**src/rtl/decode_stage_pipe.sv**
```systemverilog
`default_nettype none
// ============================================================================
// Module   : decode_stage_pipe
// Purpose  : RV32/RV64 instruction decode feeding a 2-entry skid buffer
// Revision : 1.0 - initial release
// ============================================================================
module decode_stage_pipe #(
  parameter int XLEN  = 64,
  parameter int PID_W = 2,
  parameter int SHW   = $clog2(XLEN)
) (
  input  logic             clk,
  input  logic             rst,
  input  logic             flush_i,
  input  logic             valid_i,
  input  logic [31:0]      inst_i,
  input  logic [31:0]      inst_addr_i,
  input  logic [PID_W-1:0] pid_i,
  input  logic [XLEN-1:0]  rs1_data_i,
  input  logic [XLEN-1:0]  rs2_data_i,
  output logic             ready_o,
  output logic [4:0]       rs1_addr_o,
  output logic [4:0]       rs2_addr_o,
  output logic             rs1_re_o,
  output logic             rs2_re_o,
  output logic             valid_o,
  input  logic             ready_i,
  output logic [31:0]      inst_addr_o,
  output logic [PID_W-1:0] pid_o,
  output logic [XLEN-1:0]  rs1_data_o,
  output logic [XLEN-1:0]  rs2_data_o,
  output logic [4:0]       rd_addr_o,
  output logic             rd_we_o,
  output logic [XLEN-1:0]  imm_o,
  output logic [6:0]       opcode_o,
  output logic [2:0]       funct3_o,
  output logic [6:0]       funct7_o,
  output logic [SHW-1:0]   shamt_o,
  output logic             illegal_o
);

  localparam logic [6:0] OP_LUI     = 7'b0110111;
  localparam logic [6:0] OP_AUIPC   = 7'b0010111;
  localparam logic [6:0] OP_JAL     = 7'b1101111;
  localparam logic [6:0] OP_JALR    = 7'b1100111;
  localparam logic [6:0] OP_BRANCH  = 7'b1100011;
  localparam logic [6:0] OP_LOAD    = 7'b0000011;
  localparam logic [6:0] OP_STORE   = 7'b0100011;
  localparam logic [6:0] OP_OPIMM   = 7'b0010011;
  localparam logic [6:0] OP_OP      = 7'b0110011;
  localparam logic [6:0] OP_SYSTEM  = 7'b1110011;
  localparam logic [6:0] OP_OPIMM32 = 7'b0011011;
  localparam logic [6:0] OP_OP32    = 7'b0111011;
  localparam logic [6:0] OP_AMO     = 7'b0101111;
  localparam logic [6:0] OP_OPFP    = 7'b1010011;
  localparam logic       IS_RV64    = (XLEN == 64);

  typedef struct packed {
    logic [31:0]      inst_addr;
    logic [PID_W-1:0] pid;
    logic [XLEN-1:0]  rs1_data;
    logic [XLEN-1:0]  rs2_data;
    logic [4:0]       rd_addr;
    logic             rd_we;
    logic [XLEN-1:0]  imm;
    logic [6:0]       opcode;
    logic [2:0]       funct3;
    logic [6:0]       funct7;
    logic [SHW-1:0]   shamt;
    logic             illegal;
  } entry_t;

  typedef enum logic [1:0] {
    EMPTY = 2'd0,
    ONE   = 2'd1,
    FULL  = 2'd2
  } state_t;

  logic [6:0]      opcode;
  logic [2:0]      funct3;
  logic [6:0]      funct7;
  logic [XLEN-1:0] imm_i, imm_s, imm_b, imm_u, imm_j;
  logic [SHW-1:0]  shamt_imm;
  logic            shamt_bad;

  assign opcode = inst_i[6:0];
  assign funct3 = inst_i[14:12];
  assign funct7 = inst_i[31:25];

  assign imm_i = {{(XLEN-12){inst_i[31]}}, inst_i[31:20]};
  assign imm_s = {{(XLEN-12){inst_i[31]}}, inst_i[31:25], inst_i[11:7]};
  assign imm_b = {{(XLEN-12){inst_i[31]}}, inst_i[7], inst_i[30:25], inst_i[11:8], 1'b0};
  assign imm_u = {{(XLEN-20){inst_i[31]}}, inst_i[31:12]};
  assign imm_j = {{(XLEN-20){inst_i[31]}}, inst_i[19:12], inst_i[20], inst_i[30:21], 1'b0};

  // RV32 has only 5 shift-amount bits; a set bit 25 is not a valid encoding there.
  if (XLEN == 64) begin : g_shamt_rv64
    assign shamt_imm = inst_i[25:20];
    assign shamt_bad = 1'b0;
  end else begin : g_shamt_rv32
    assign shamt_imm = inst_i[24:20];
    assign shamt_bad = inst_i[25];
  end

  logic            legal, rs1_en, rs2_en, rd_en, dec_we, sys_rw, shift_imm;
  logic [XLEN-1:0] dec_imm;
  logic [SHW-1:0]  dec_shamt;

  always_comb begin
    legal     = 1'b1;
    rs1_en    = 1'b0;
    rs2_en    = 1'b0;
    rd_en     = 1'b0;
    dec_we    = 1'b0;
    dec_imm   = '0;
    dec_shamt = '0;
    sys_rw    = (funct3 != 3'b000) && (funct3 != 3'b100);
    shift_imm = ((funct3 == 3'b001) && (funct7[6:1] == 6'b000000)) ||
                ((funct3 == 3'b101) && ((funct7[6:1] == 6'b000000) ||
                                        (funct7[6:1] == 6'b010000)));
    case (opcode)
      OP_LUI, OP_AUIPC: begin
        rd_en = 1'b1; dec_we = 1'b1; dec_imm = imm_u;
      end
      OP_JAL: begin
        rd_en = 1'b1; dec_we = 1'b1; dec_imm = imm_j;
      end
      OP_JALR: begin
        rs1_en = 1'b1; rd_en = 1'b1; dec_we = 1'b1; dec_imm = imm_i;
      end
      OP_BRANCH: begin
        rs1_en = 1'b1; rs2_en = 1'b1; dec_imm = imm_b;
      end
      OP_LOAD: begin
        rs1_en = 1'b1; rd_en = 1'b1; dec_imm = imm_i;
      end
      OP_STORE: begin
        rs1_en = 1'b1; rs2_en = 1'b1; dec_imm = imm_s;
      end
      OP_OPIMM: begin
        rs1_en = 1'b1; rd_en = 1'b1; dec_we = 1'b1; dec_imm = imm_i;
        if (shift_imm) begin
          if (shamt_bad) legal = 1'b0;
          else           dec_shamt = shamt_imm;
        end
      end
      OP_OP: begin
        rs1_en = 1'b1; rs2_en = 1'b1; rd_en = 1'b1;
        dec_we = (funct7 != 7'b0000001);
      end
      OP_SYSTEM: begin
        rs1_en = sys_rw; rd_en = 1'b1; dec_we = sys_rw; dec_imm = imm_i;
      end
      OP_OPIMM32: begin
        if (!IS_RV64) legal = 1'b0;
        else begin
          rs1_en = 1'b1; rd_en = 1'b1; dec_we = 1'b1; dec_imm = imm_i;
          if ((funct3 == 3'b001) || (funct3 == 3'b101)) dec_shamt = SHW'(inst_i[24:20]);
        end
      end
      OP_OP32: begin
        if (!IS_RV64) legal = 1'b0;
        else begin
          rs1_en = 1'b1; rs2_en = 1'b1; rd_en = 1'b1;
          dec_we = (funct7 != 7'b0000001);
        end
      end
      OP_AMO, OP_OPFP: begin
        rs1_en = 1'b1; rs2_en = 1'b1; rd_en = 1'b1; dec_we = 1'b1;
      end
      default: legal = 1'b0;
    endcase
    if (!legal) begin
      rs1_en    = 1'b0;
      rs2_en    = 1'b0;
      rd_en     = 1'b0;
      dec_we    = 1'b0;
      dec_imm   = '0;
      dec_shamt = '0;
    end
  end

  assign rs1_re_o   = rs1_en;
  assign rs2_re_o   = rs2_en;
  assign rs1_addr_o = rs1_en ? inst_i[19:15] : 5'd0;
  assign rs2_addr_o = rs2_en ? inst_i[24:20] : 5'd0;

  entry_t in_entry;

  always_comb begin
    in_entry           = '0;
    in_entry.inst_addr = inst_addr_i;
    in_entry.pid       = pid_i;
    in_entry.rs1_data  = rs1_data_i;
    in_entry.rs2_data  = rs2_data_i;
    in_entry.rd_addr   = rd_en ? inst_i[11:7] : 5'd0;
    in_entry.rd_we     = dec_we;
    in_entry.imm       = dec_imm;
    in_entry.opcode    = opcode;
    in_entry.funct3    = funct3;
    in_entry.funct7    = funct7;
    in_entry.shamt     = dec_shamt;
    in_entry.illegal   = !legal;
  end

  state_t state, state_next;
  entry_t head_q, tail_q;
  logic   accept, pop, load_head, load_tail, shift_tail;

  // ready_o looks only at registered occupancy and rst, never at ready_i.
  assign ready_o = (state != FULL) && !rst;
  assign valid_o = (state != EMPTY);
  assign accept  = valid_i && ready_o && !flush_i;
  assign pop     = valid_o && ready_i;

  always_ff @(posedge clk) begin
    if (rst) state <= EMPTY;
    else     state <= state_next;
  end

  always_comb begin
    state_next = state;
    load_head  = 1'b0;
    load_tail  = 1'b0;
    shift_tail = 1'b0;
    if (flush_i) begin
      state_next = EMPTY;
    end else begin
      case (state)
        EMPTY: begin
          if (accept) begin
            state_next = ONE;
            load_head  = 1'b1;
          end
        end
        ONE: begin
          if (accept && pop) begin
            load_head = 1'b1;
          end else if (accept) begin
            state_next = FULL;
            load_tail  = 1'b1;
          end else if (pop) begin
            state_next = EMPTY;
          end
        end
        FULL: begin
          if (pop) begin
            state_next = ONE;
            shift_tail = 1'b1;
          end
        end
        default: state_next = EMPTY;
      endcase
    end
  end

  always_ff @(posedge clk) begin
    if (rst) begin
      head_q <= '0;
      tail_q <= '0;
    end else begin
      if (load_head)       head_q <= in_entry;
      else if (shift_tail) head_q <= tail_q;
      if (load_tail)       tail_q <= in_entry;
    end
  end

  assign inst_addr_o = head_q.inst_addr;
  assign pid_o       = head_q.pid;
  assign rs1_data_o  = head_q.rs1_data;
  assign rs2_data_o  = head_q.rs2_data;
  assign rd_addr_o   = head_q.rd_addr;
  assign rd_we_o     = head_q.rd_we;
  assign imm_o       = head_q.imm;
  assign opcode_o    = head_q.opcode;
  assign funct3_o    = head_q.funct3;
  assign funct7_o    = head_q.funct7;
  assign shamt_o     = head_q.shamt;
  assign illegal_o   = head_q.illegal;

endmodule
`default_nettype wire

```
**config.mk**
```make
export PLATFORM = ihp-sg13g2
export DESIGN_NAME = decode_stage_pipe
export DESIGN_NICKNAME = d
export VERILOG_FILES = /design/src/rtl/decode_stage_pipe.sv
export SDC_FILE = /design/constraint.sdc
export NUM_CORES = 1
export LEC_CHECK = 0
export BUFFER_PORTS_ARGS = -buffer_cell sg13g2_buf_1
export CAP_MARGIN = 20
export CORE_ASPECT_RATIO = 1.2
export CORE_MARGIN = 30
export CORE_UTILIZATION = 42
export DETAILED_ROUTE_END_ITERATION = 12
export GPL_ROUTABILITY_DRIVEN = 0
export PLACE_DENSITY = 0.65
export SLEW_MARGIN = 30
export SYNTH_ARGS = -nofsm -noshare
export SYNTH_HDL_FRONTEND = slang
export SYNTH_SLANG_ARGS = --single-unit
```
**constraint.sdc**
```tcl
create_clock -name clk -period 3.3 [get_ports clk]
set_input_delay 0.99 -clock clk [delete_from_list [all_inputs] [get_ports clk]]
set_output_delay 0.99 -clock clk [all_outputs]
set_load 0.02 [all_outputs]
```
; ---- Yosys cells after proc, flatten, opt, wreduce, memory -nomap -nowiden
; Cells that the tools add are included.
[totals]
regBits = 514
inputBits = 199
out_inout_bits = 270
wordCells = 116
[classes]
eq_ne = 26
muxes = 36
n_reduce_logical = 29
[ops]
columns = operator, count
row1 = 256-bit two-way mux, 2
row2 = 64-bit case mux with 5 select lines, 1
row3 = 64-bit two-way mux, 1
row4 = "7-bit by 6-bit == test with 1-bit output, second input constant", 5
row5 = "7-bit == test, second input constant", 5
row6 = "7-bit by 5-bit == test with 1-bit output, second input constant", 3
row7 = 5-bit two-way mux, 4
row8 = 1-bit two-way mux, 16
row9 = 14-bit OR reduction, 1
row10 = 6-bit two-way mux, 2
row11 = 6-bit case mux with 2 select lines, 1
row12 = 12-bit OR reduction, 1
row13 = 2-bit two-way mux, 5
row14 = 10-bit OR reduction, 1
row15 = 1-bit logical AND, 8
row16 = "2-bit inequality test, second input constant", 4
row17 = 8-bit OR reduction, 1
row18 = "7-bit by 2-bit == test with 1-bit output, second input constant", 1
row19 = "7-bit by 1-bit inequality test with 1-bit output, second input constant", 1
row20 = "6-bit by 5-bit == test with 1-bit output, second input constant", 1
row21 = 6-bit logical NOT, 1
row22 = "3-bit inequality test, second input constant", 2
row23 = 2-bit case mux with 3 select lines, 1
row24 = 2-bit OR reduction, 3
row25 = other kinds (14), 20

; ---- Logic depth before layout (Yosys ltp)
; Gate-level depths: netlist of run 1.
[depth]
word_depth = 9
mapped_depth = 10
ltp_nobuf = 5

; ---- Worst setup path before layout of run 1
; No wires, ideal clock.
[synth_path]
kind = input to output
start = input inst_i[4]
end = output rs1_addr_o[0]
arrival_time_ns = 1.847
required_time_ns = 2.310
setup_slack_ns = 0.463
cell_stages = 8
path_buffers = 3
path_cell_list = buf_8 > buf_8 > nand3b_1 > a21oi_1 > a221oi_1 > buf_4 > a21oi_2 > and2_1
[synth_between]
elab_chain_cells = 5
elab_cells_between_ends = 20
classes_between = eq/ne (14) / mux (4) / reduce/logical (2)
[synth_rtl]
columns = item, line
row1 = from (decl), 16  ; input logic [31:0] inst_i,
row2 = 7-bit by 5-bit == test with 1-bit output (tied with other cells), 121  ; case (opcode)
row3 = 10-bit OR reduction (no source line) or 14-bit OR reduction (tied branches), -
row4 = 1-bit case mux with 2 select lines or 1-bit two-way mux (tied branches), -
row5 = 1-bit two-way mux (*), 173  ; if (!legal) begin
row6 = net rs1_re_o, 24  ; output logic rs1_re_o,
row7 = 5-bit two-way mux (*), 185  ; assign rs1_addr_o = rs1_en ? inst_i[19:15] : 5'd0;
row8 = to (decl), 22  ; output logic [4:0] rs1_addr_o,
; The timed path passes the listed nets; every way through them passes the cells marked *.

; ---- Worst setup path in the final report of run 1
[layout_path]
start = input inst_i[5]
end = output rs1_addr_o[1]
[layout_between]
elab_chain_cells = 5
elab_cells_between_ends = 20
classes_between = eq/ne (14) / mux (4) / reduce/logical (2)
[layout_rtl]
columns = item, line
row1 = 7-bit by 5-bit == test with 1-bit output (tied with other cells), 121
row2 = 10-bit OR reduction (no source line) or 14-bit OR reduction (tied branches), -
row3 = 1-bit case mux with 2 select lines or 1-bit two-way mux (tied branches), -
row4 = 1-bit two-way mux (*), 173
row5 = 5-bit two-way mux (*), 185
; Mark *: on every way between the ends. The rest lies on a longest branch, timed or not.

==> flow_metrics.py, run 1 <==
metrics = {
    "global_route": {
        "antenna_found_initial": 2,
        "grtUsageTotal": 0.0945,
        "grt_max_degree": 9,
        "overflow": 0,
        "grt_first_pass_wirelength_microns": 138000,
        "first_global_vias": 18456,
    },
    "floorplan": {
        "io_pins": 469,
        "dieArea_sq_um": 127000,
        "tap_cells": 0,
        "dieHeight_microns": 385,
        "initial_core_util": 0.425,
        "core.rowCount": 85,
        "fp.coreArea_sq_um": 86700,
        "die-width_microns": 330,
    },
    "cells_and_area": {
        "layout.nets": 3298,
        "mostFrequentLayoutCells": "724 x buf_1, 558 x nand2_1, 428 x dfrbpq_1, 428 x tiehi, 388 x a21oi_1",
        "drive_above_1_share": 0.0316,
        "final_common_cell": "buf_1",
        "syn2layout_area_growth_pct": 23.0,
        "antenna_cells": 0,
    },
    "placement": {
        "io_buffer_count": 468,
        "dp_hpwl_microns": 77600,
    },
    "logic_synthesis": {
        "synth_cells": 2117,
        "synth_top_area_frac": 0.569,
        "syn_avg_cell_area_sq_um": 17.4,
        "ys_seq_area_frac": 0.569,
        "ys.flop_type": "dfrbpq_1",
        "synth_warnings": 1,
        "synth_area_sq_um": 36900,
        "synth.distinct_cells": 35,
        "synth.largest_area_cell": "dfrbpq_1",
        "ys_ff_latch": 428,
        "ys_top_cells_by_area": "dfrbpq_1 57%, nand2_1 11%, a21oi_1 9.6%",
    },
    "worst_hold_path": {
        "min_path_type": "register to register",
        "hold_start": "tail_q[90]",
    },
    "clock_network": {
        "cts_max_path_buffers": 3,
        "clock_latency_ns": 0.30,
        "cts_setup_buffers": 0,
        "clk_pin_slew_ns": 0.03,
        "cts_sinks": 428,
        "htree_levels": 3,
        "cts_hold_buf": 0,
        "cts_tree": "built",
        "numCtsBuffers": 63,
        "cts_resized": 0,
        "ctsRootBufferMaster": "buf_16",
    },
    "worst_setup_path": {
        "end_kind": "primary output",
        "crit_arrival_ns": 2.21,
        "max_stage_delay_ns": 0.20,
        "cp.buffers_inverters": 3,
        "rr_startpoint": "state[0]",
        "path_class": "input pin to primary output",
        "path_cells": "buf_1, buf_1, nand2b_1, nor3_1, a221oi_1, a21oi_2, and2_1, buf_1",
        "cp_max_fo": 8,
        "crit_top_cell": "buf_1",
        "critPathRequiredTime_ns": 2.31,
        "crit_start": "inst_i[5]",
        "cp-start-kind": "input pin",
        "slowest_stage": "a21oi_2",
        "cp_top_family": "buffers and inverters",
    },
    "route": {
        "num_vias": 17591,
        "dr.max_layer_used": "Metal5",
        "dr.pass1.iters": 5,
        "drt_iter0_markers": 938,
        "ant_nets": 0,
        "post_drt_wl_per_cell_microns": 30.3,
        "route.metal4.wl_microns": 2430,
        "wl_microns": 94100,
        "metal3_length_microns": 46600,
        "metal2Wirelength_microns": 44900,
        "drcViolationCount": 0,
        "viasPerCell": 5.67,
    },
    "sta": {
        "hold_ws_ns": 0.285,
        "min_period_ns": 3.20,
        "finalCritPeriodShare": 0.969,
        "relSlewSlack": 0.819,
        "worstMarginPinSlew_ns": 0.453,
        "slew_viol_final": 0,
        "rsz0062_at_grt": "false",
        "fanout_violations": 0,
        "skew_ns": 0.0113,
        "fin_setup_tns_ns": 0,
        "max_freq_mhz": 313,
        "hold_violations": 0,
        "finalSetupViolations": 0,
    },
    "run": {
        "drv_cap": 0,
    },
    "power": {
        "p_per_area_nw_per_um2": 268,
        "ir_drop_mv": 8.25,
        "p_leak_nw": 2780,
    },
    "outcome": {
        "outcome": "finished, final reports clean",
    },
}
==> synthesized netlist by cell type, types with 4 or more instances <==
| cell type | n |
|---|---|
| inv_1 | 11 |
| buf_4 | 20 |
| nor3_1 | 20 |
| nor4_1 | 5 |
| a221oi_1 | 17 |
| dfrbpq_1 | 428 |
| nand3_1 | 23 |
| o21ai_1 | 71 |
| a21oi_1 | 388 |
| nand2b_1 | 18 |
| a22oi_1 | 183 |
| and2_1 | 22 |
| nor2b_1 | 8 |
| buf_8 | 49 |
| buf_2 | 81 |
| nand2_1 | 558 |
| buf_16 | 4 |
| buf_1 | 100 |
| nor2_1 | 36 |
| mux2_1 | 32 |
| a21o_1 | 14 |
==> cell families after synthesis <==
kind of cell | synth area share
AND/OR/NAND/NOR | 0.150
multiplexers | 0.0158
XOR/XNOR | 0.000394
buffers and inverters | 0.0854
flip-flops | 0.569
other | 0.000197
AO/OA/AOI/OAI | 0.179
==> sequential cells by signal, summed over array words and instances (netlist names), 2 cells and up <==
signal	count
pid_o	2
rs1_data_o	64
rd_addr_o	5
imm_o	21
funct7_o	7
rs2_data_o	64
shamt_o	6
funct3_o	3
inst_addr_o	32
state	2
opcode_o	7
tail_q	213
==> final cells by class <==
class	count	area, sq um
clock buffer	65	2950
clock inverter	1	10.9
fill	4954	41300
inverter	11	59.9
multi-input combinational	1423	12700
sequential	428	21000
tie	428	3110
timing repair buffer	744	5510
==> path summary, 6_finish.rpt <==
kind	end	slack, ns	cells after the start
worst max-delay path	rs1_addr_o[1]	0.10	8
worst min-delay path	tail_q[90]	0.29	2
worst max register to register	rs1_data_o[25]	1.47	9
worst min register to register	tail_q[90]	0.29	2
==> layer usage <==
layer,vias to the layer above,GRT usage
Metal2,8079,0.212
Metal4,10,0.00168
Metal5,-,0
Metal1,9125,-
Metal3,377,0.168
==> metrics by stage <==
| step | instance area (sq um) | std cells | utilization | power [mW] | setup slack (ns) |
|---|---|---|---|---|---|
| floorplan | 40000 | 2544 | - | 7.57 | 0.463 |
| CTS | 45300 | 3100 | 0.523 | 12.2 | 0.118 |
| global placement | 42400 | 3034 | 0.489 | 7.76 | 0.163 |
| detailed placement | 42400 | 3034 | 0.489 | 7.77 | 0.124 |
| finish | 45300 | 3100 | 0.523 | 12.1 | 0.101 |
| global route | 45300 | 3100 | 0.523 | 12.4 | 0.0389 |
==> worst register-to-register path, stage delays in order, from the launching register on <==
cell      delay (ns)
dfrbpq_1        0.24
nor2b_1         0.16
nor4_1          0.07
buf_2           0.17
nor2_2          0.26
buf_1           0.25
buf_1           0.20
buf_1           0.19
nand2_1         0.08
a21oi_1         0.08
==> report_power, final <==
group          total [mW]  switching, mW  internal, mW
sequential           7.19         0.0351          7.15
combinational       0.540          0.388         0.152
clock                4.41           1.55          2.86
total                12.1           1.97          10.2
Power figures use the tool's default switching activity.
==> run 2, diff against run 1 <==
- CORE_UTILIZATION: 42 -> 41
- PLACE_DENSITY: 0.65 -> unset
==> run 2 against run 1 <==
Against the previous run: sequential share of layout area hardly changed; register-to-register slack worse by 0.06 ns; non-clock buffer count increased by 2; worst hold slack improved by 0.0038 ns; die area grew 2.0%; count of clock-buffer cells in the layout is the same; power about the same; combinational power up 0.7%; critical path depth down 1; sequential power hardly changed; final cell count about the same; critical path type unchanged.
==> flow_metrics.py, run 2 (same netlist as run 1, synthesis figures left out) <==
metrics = {
    "outcome": {
        "outcome": "finished, final reports clean",
    },
    "worst_hold_path": {
        "hold_path_depth": 2,
        "min_path_type": "register to register",
        "hold_start": "tail_q[90]",
    },
    "sta": {
        "max_freq_mhz": 318,
        "finalSetupViolations": 0,
        "slew_viol_final": 0,
        "finalCritPeriodShare": 0.952,
        "rsz0062_at_grt": "false",
        "relSlewSlack": 0.814,
        "hold_violations": 0,
        "fanout_violations": 0,
        "min_period_ns": 3.14,
        "setup_ws_ns": 0.159,
        "skew_ns": 0.00626,
        "worstMarginPinSlew_ns": 0.467,
        "fin_setup_tns_ns": 0,
    },
    "clock_network": {
        "clk_pin_slew_ns": 0.02,
        "clock_latency_ns": 0.29,
        "htree_levels": 3,
        "cts_setup_buffers": 0,
        "cts_resized": 0,
        "cts_max_path_buffers": 3,
        "numCtsBuffers": 63,
        "cts_tree": "built",
        "ctsRootBufferMaster": "buf_16",
        "cts_sinks": 428,
        "cts_hold_buf": 0,
    },
    "power": {
        "power.switching_mw": 1.96,
        "p_clk_frac": 0.362,
        "switching_share": 0.161,
        "p_leak_nw": 2920,
        "p_per_area_nw_per_um2": 268,
        "combinationalPowerShare": 0.045,
        "p_seq_frac": 0.593,
        "power_mw": 12.1,
        "ir_drop_mv": 15.5,
        "intPower_mw": 10.2,
    },
    "global_route": {
        "grt_first_pass_wirelength_microns": 139000,
        "grtUsageTotal": 0.0927,
        "overflow": 0,
        "grt_max_degree": 9,
        "first_global_vias": 18602,
        "antenna_found_initial": 0,
    },
    "route": {
        "num_vias": 17638,
        "post_drt_wl_per_cell_microns": 30.3,
        "wl_microns": 94000,
        "drt_iter0_markers": 957,
        "ant_nets": 0,
        "viasPerCell": 5.69,
        "dr.pass1.iters": 5,
        "drcViolationCount": 0,
    },
    "worst_setup_path": {
        "path_depth": 7,
        "cp-start-kind": "input pin",
        "end_kind": "primary output",
        "critPathRequiredTime_ns": 2.31,
        "cp_max_fo": 8,
        "cp_top_family": "simple AND/OR/NAND/NOR gates",
        "crit_start": "inst_i[5]",
        "crit_top_cell": "buf_1",
        "path_class": "input pin to primary output",
        "cp.buffers_inverters": 2,
        "max_stage_delay_ns": 0.23,
        "path_cells": "buf_1, nand4_1, nor4_2, a221oi_1, a21oi_2, and2_1, buf_1",
        "rr_startpoint": "state[1]",
        "r2r_cells": 8,
        "crit_arrival_ns": 2.15,
        "slowest_stage": "nor4_2",
    },
    "cells_and_area": {
        "syn2layout_area_growth_pct": 22.9,
        "finish.instance_area_sq_um": 45300,
        "mostFrequentLayoutCells": "722 x buf_1, 558 x nand2_1, 428 x dfrbpq_1, 428 x tiehi, 388 x a21oi_1",
        "final_common_cell": "buf_1",
        "drive_above_1_share": 0.0329,
        "antenna_cells": 0,
        "largest_reg_flops": 213,
        "layout.nets": 3300,
        "largest-register": "tail_q",
    },
    "floorplan": {
        "die-width_microns": 334,
        "tap_cells": 0,
        "io_pins": 469,
        "fp.coreArea_sq_um": 88800,
        "core.rowCount": 86,
        "dieHeight_microns": 388,
        "dieArea_sq_um": 130000,
        "initial_core_util": 0.415,
    },
    "placement": {
        "placed_cell_area_sq_um": 42300,
        "dp_hpwl_microns": 77500,
        "post-place-ws_ns": 0.157,
        "io_buffer_count": 468,
    },
    "run": {
        "drv_cap": 0,
    },
}
## run 2: power groups by stage
stage / Combinational, mW / Sequential (mW) / Clock, mW
final: 0.544 / 7.19 / 4.39
after global routing: 0.605 / 7.19 / 4.62
after CTS: 0.535 / 7.19 / 4.45
after detailed placement: 0.532 / 7.24 / 0
after global placement: 0.526 / 7.24 / 0
after floorplan: 0.292 / 7.28 / 0
## run 2: path summary, 6_finish.rpt
| kind | end | slack, ns |
|---|---|---|
| worst max register to register | rs1_data_o[32] | 1.41 |
| worst max-delay path | rs1_addr_o[4] | 0.16 |
| worst min register to register | tail_q[90] | 0.29 |
| worst min-delay path | tail_q[90] | 0.29 |
## run 2: layer usage
layer   GRT usage  up-vias  wire length (microns)
Metal1          -     9152                      -
Metal3      0.164      376                  46700
Metal2      0.210     8100                  45300
Metal5          0        -                     72
Metal4   0.000853       10                   1990
## run 2: worst min-delay path: stages, from the launching register on
cell and delay [ns]:
dfrbpq_1 0.18, nand2_1 0.04, o21ai_1 0.04
## run 2: layout make-up
cell class | instances | area, sq um
clock buffers | 65 | 2950
tie cells | 428 | 3110
multi-input cells | 1423 | 12700
fillers | 5085 | 43500
flip-flops and latches | 428 | 21000
repair buffers | 746 | 5480
inverters | 11 | 59.9
clock inverters | 1 | 10.9
## run 2: per-stage QoR
stage,instances,util,hold slack [ns]
6_report,3102,0.510,0.289
5_1_grt,3102,0.510,0.299
4_1_cts,3102,0.510,0.287
3_5_place_dp,3036,0.477,0.280
3_3_place_gp,3035,0.477,0.274
2_1_floorplan,2544,-,0.262
==> run 3, diff against run 2 <==
- clock period: 3.3 -> 3.7 ns (I/O delays scaled with it)
==> run 3 against run 2 <==
Against the previous run: power fell by 11%; critical endpoint is now rs1_addr_o[0]; critical path type unchanged; highest routed layer unchanged; combinational power fell by 12%; sequential cell count did not move; via count shrank 0.60%.
==> flow_metrics.py, run 3 (same netlist as run 1, synthesis figures left out) <==
metrics = {
    "outcome": {
        "outcome": "finished, final reports clean",
    },
    "cells_and_area": {
        "finish.instance_area_sq_um": 45200,
        "layout.nets": 3290,
        "largest_reg_flops": 213,
        "fillers": 5115,
        "multiInputGateArea_sq_um": 12700,
        "drive_above_1_share": 0.0281,
        "mostFrequentLayoutCells": "727 x buf_1, 558 x nand2_1, 428 x dfrbpq_1, 428 x tiehi, 388 x a21oi_1",
        "final_common_cell": "buf_1",
        "antenna_cells": 0,
        "regArea_sq_um": 21000,
        "largest-register": "tail_q",
        "syn2layout_area_growth_pct": 22.6,
    },
    "route": {
        "num_vias": 17532,
        "post_drt_wl_per_cell_microns": 30.3,
        "drcViolationCount": 0,
        "viasPerCell": 5.67,
        "ant_nets": 0,
        "wl_microns": 93800,
        "dr.pass1.iters": 5,
        "drt_iter0_markers": 1081,
    },
    "clock_network": {
        "cts_resized": 0,
        "cts_tree": "built",
        "cts_max_path_buffers": 3,
        "clock_latency_ns": 0.30,
        "cts_hold_buf": 0,
        "cts_setup_buffers": 0,
        "ctsRootBufferMaster": "buf_16",
        "clk_pin_slew_ns": 0.02,
        "cts_sinks": 428,
        "numCtsBuffers": 63,
        "htree_levels": 3,
    },
    "worst_setup_path": {
        "critPathRequiredTime_ns": 2.59,
        "rrSetupSlack_ns": 1.68,
        "max_stage_delay_ns": 0.33,
        "path_cells": "buf_1, nand4_1, nor4_2, a221oi_1, a21oi_2, and2_1, buf_1",
        "cp-start-kind": "input pin",
        "r2r_cells": 8,
        "rr_startpoint": "state[0]",
        "cp_max_fo": 6,
        "regToRegEndpoint": "rs2_data_o[49]",
        "slowest_stage": "nand4_1",
        "cp_top_family": "simple AND/OR/NAND/NOR gates",
        "path_class": "input pin to primary output",
        "crit_top_cell": "buf_1",
        "cp.buffers_inverters": 2,
        "end_kind": "primary output",
        "crit_arrival_ns": 2.35,
    },
    "sta": {
        "min_period_ns": 3.46,
        "fin_setup_tns_ns": 0,
        "skew_ns": 0.00640,
        "relSlewSlack": 0.811,
        "max_freq_mhz": 289,
        "finalSetupViolations": 0,
        "worstMarginPinSlew_ns": 0.473,
        "slew_viol_final": 0,
        "hold_violations": 0,
        "rsz0062_at_grt": "false",
        "finalCritPeriodShare": 0.935,
        "fanout_violations": 0,
    },
    "global_route": {
        "grtUsageTotal": 0.0922,
        "antenna_found_initial": 0,
        "overflow": 0,
        "first_global_vias": 18342,
        "grt_first_pass_wirelength_microns": 138000,
        "grt_max_degree": 9,
    },
    "floorplan": {
        "tap_cells": 0,
        "fp.coreArea_sq_um": 88800,
        "initial_core_util": 0.415,
        "io_pins": 469,
        "die-width_microns": 334,
        "dieArea_sq_um": 130000,
        "dieHeight_microns": 388,
        "core.rowCount": 86,
    },
    "power": {
        "ir_drop_mv": 8.66,
        "p_per_area_nw_per_um2": 240,
        "p_leak_nw": 2920,
    },
    "worst_hold_path": {
        "min_path_type": "register to register",
        "whs_endpoint": "tail_q[90]",
        "hold_start": "tail_q[90]",
        "hold_path_depth": 2,
    },
    "placement": {
        "placed_cell_area_sq_um": 42200,
        "dp_hpwl_microns": 77100,
        "io_buffer_count": 468,
    },
    "run": {
        "drv_cap": 0,
    },
}
==> run 3: worst max-delay path by stage <==
stage | startpoint | cells past startpoint | to
finish | inst_i[1] | 7 | rs1_addr_o[0]
global route | inst_i[1] | 7 | rs1_addr_o[0]
CTS | inst_i[1] | 7 | rs1_addr_o[1]
detailed placement | inst_i[1] | 7 | rs1_addr_o[1]
global placement | inst_i[1] | 7 | rs1_addr_o[2]
floorplan | inst_i[4] | 8 | rs1_addr_o[0]
==> run 3: tightest hold or removal path: cells and delay by family, from the launching register on <==
| family | cells | cell delay, ns |
|---|---|---|
| AO/OA/AOI/OAI | 1 | 0.04 |
| flip-flops | 1 | 0.17 |
| AND/OR/NAND/NOR | 1 | 0.04 |
==> run 3: cell type report <==
class / instances / area share
Sequential cell: 428 / 0.464
Multi-Input combinational cell: 1423 / 0.282
Timing Repair Buffer: 736 / 0.119
Tie cell: 428 / 0.0687
Clock buffer: 65 / 0.0652
Inverter: 11 / 0.00132
Clock inverter: 1 / 0.000241
==> run 3: per-stage QoR <==
step                 util  worst slack [ns]  instances  total power [mW]  hold slack, ns
floorplan               -             0.623       2544              6.75           0.262
finish              0.509             0.241       3092              10.8           0.288
global placement    0.476             0.293       3026              6.92           0.274
global route        0.509             0.142       3092              11.1           0.301
CTS                 0.509             0.250       3092              10.9           0.288
detailed placement  0.476             0.262       3026              6.93           0.281
==> run 3: per-layer routing <==
metal,GRT usage,wire (microns),vias to the layer above
Metal2,0.208,44900,8064
Metal4,0.000558,1900,4
Metal1,-,-,9105
Metal3,0.164,47000,359
Metal5,0,11,-
==> run 3: where the power goes <==
part	internal, mW	total, mW	switching, mW
clock network	2.55	3.93	1.38
logic	0.134	0.481	0.347
registers	6.38	6.41	0.0327
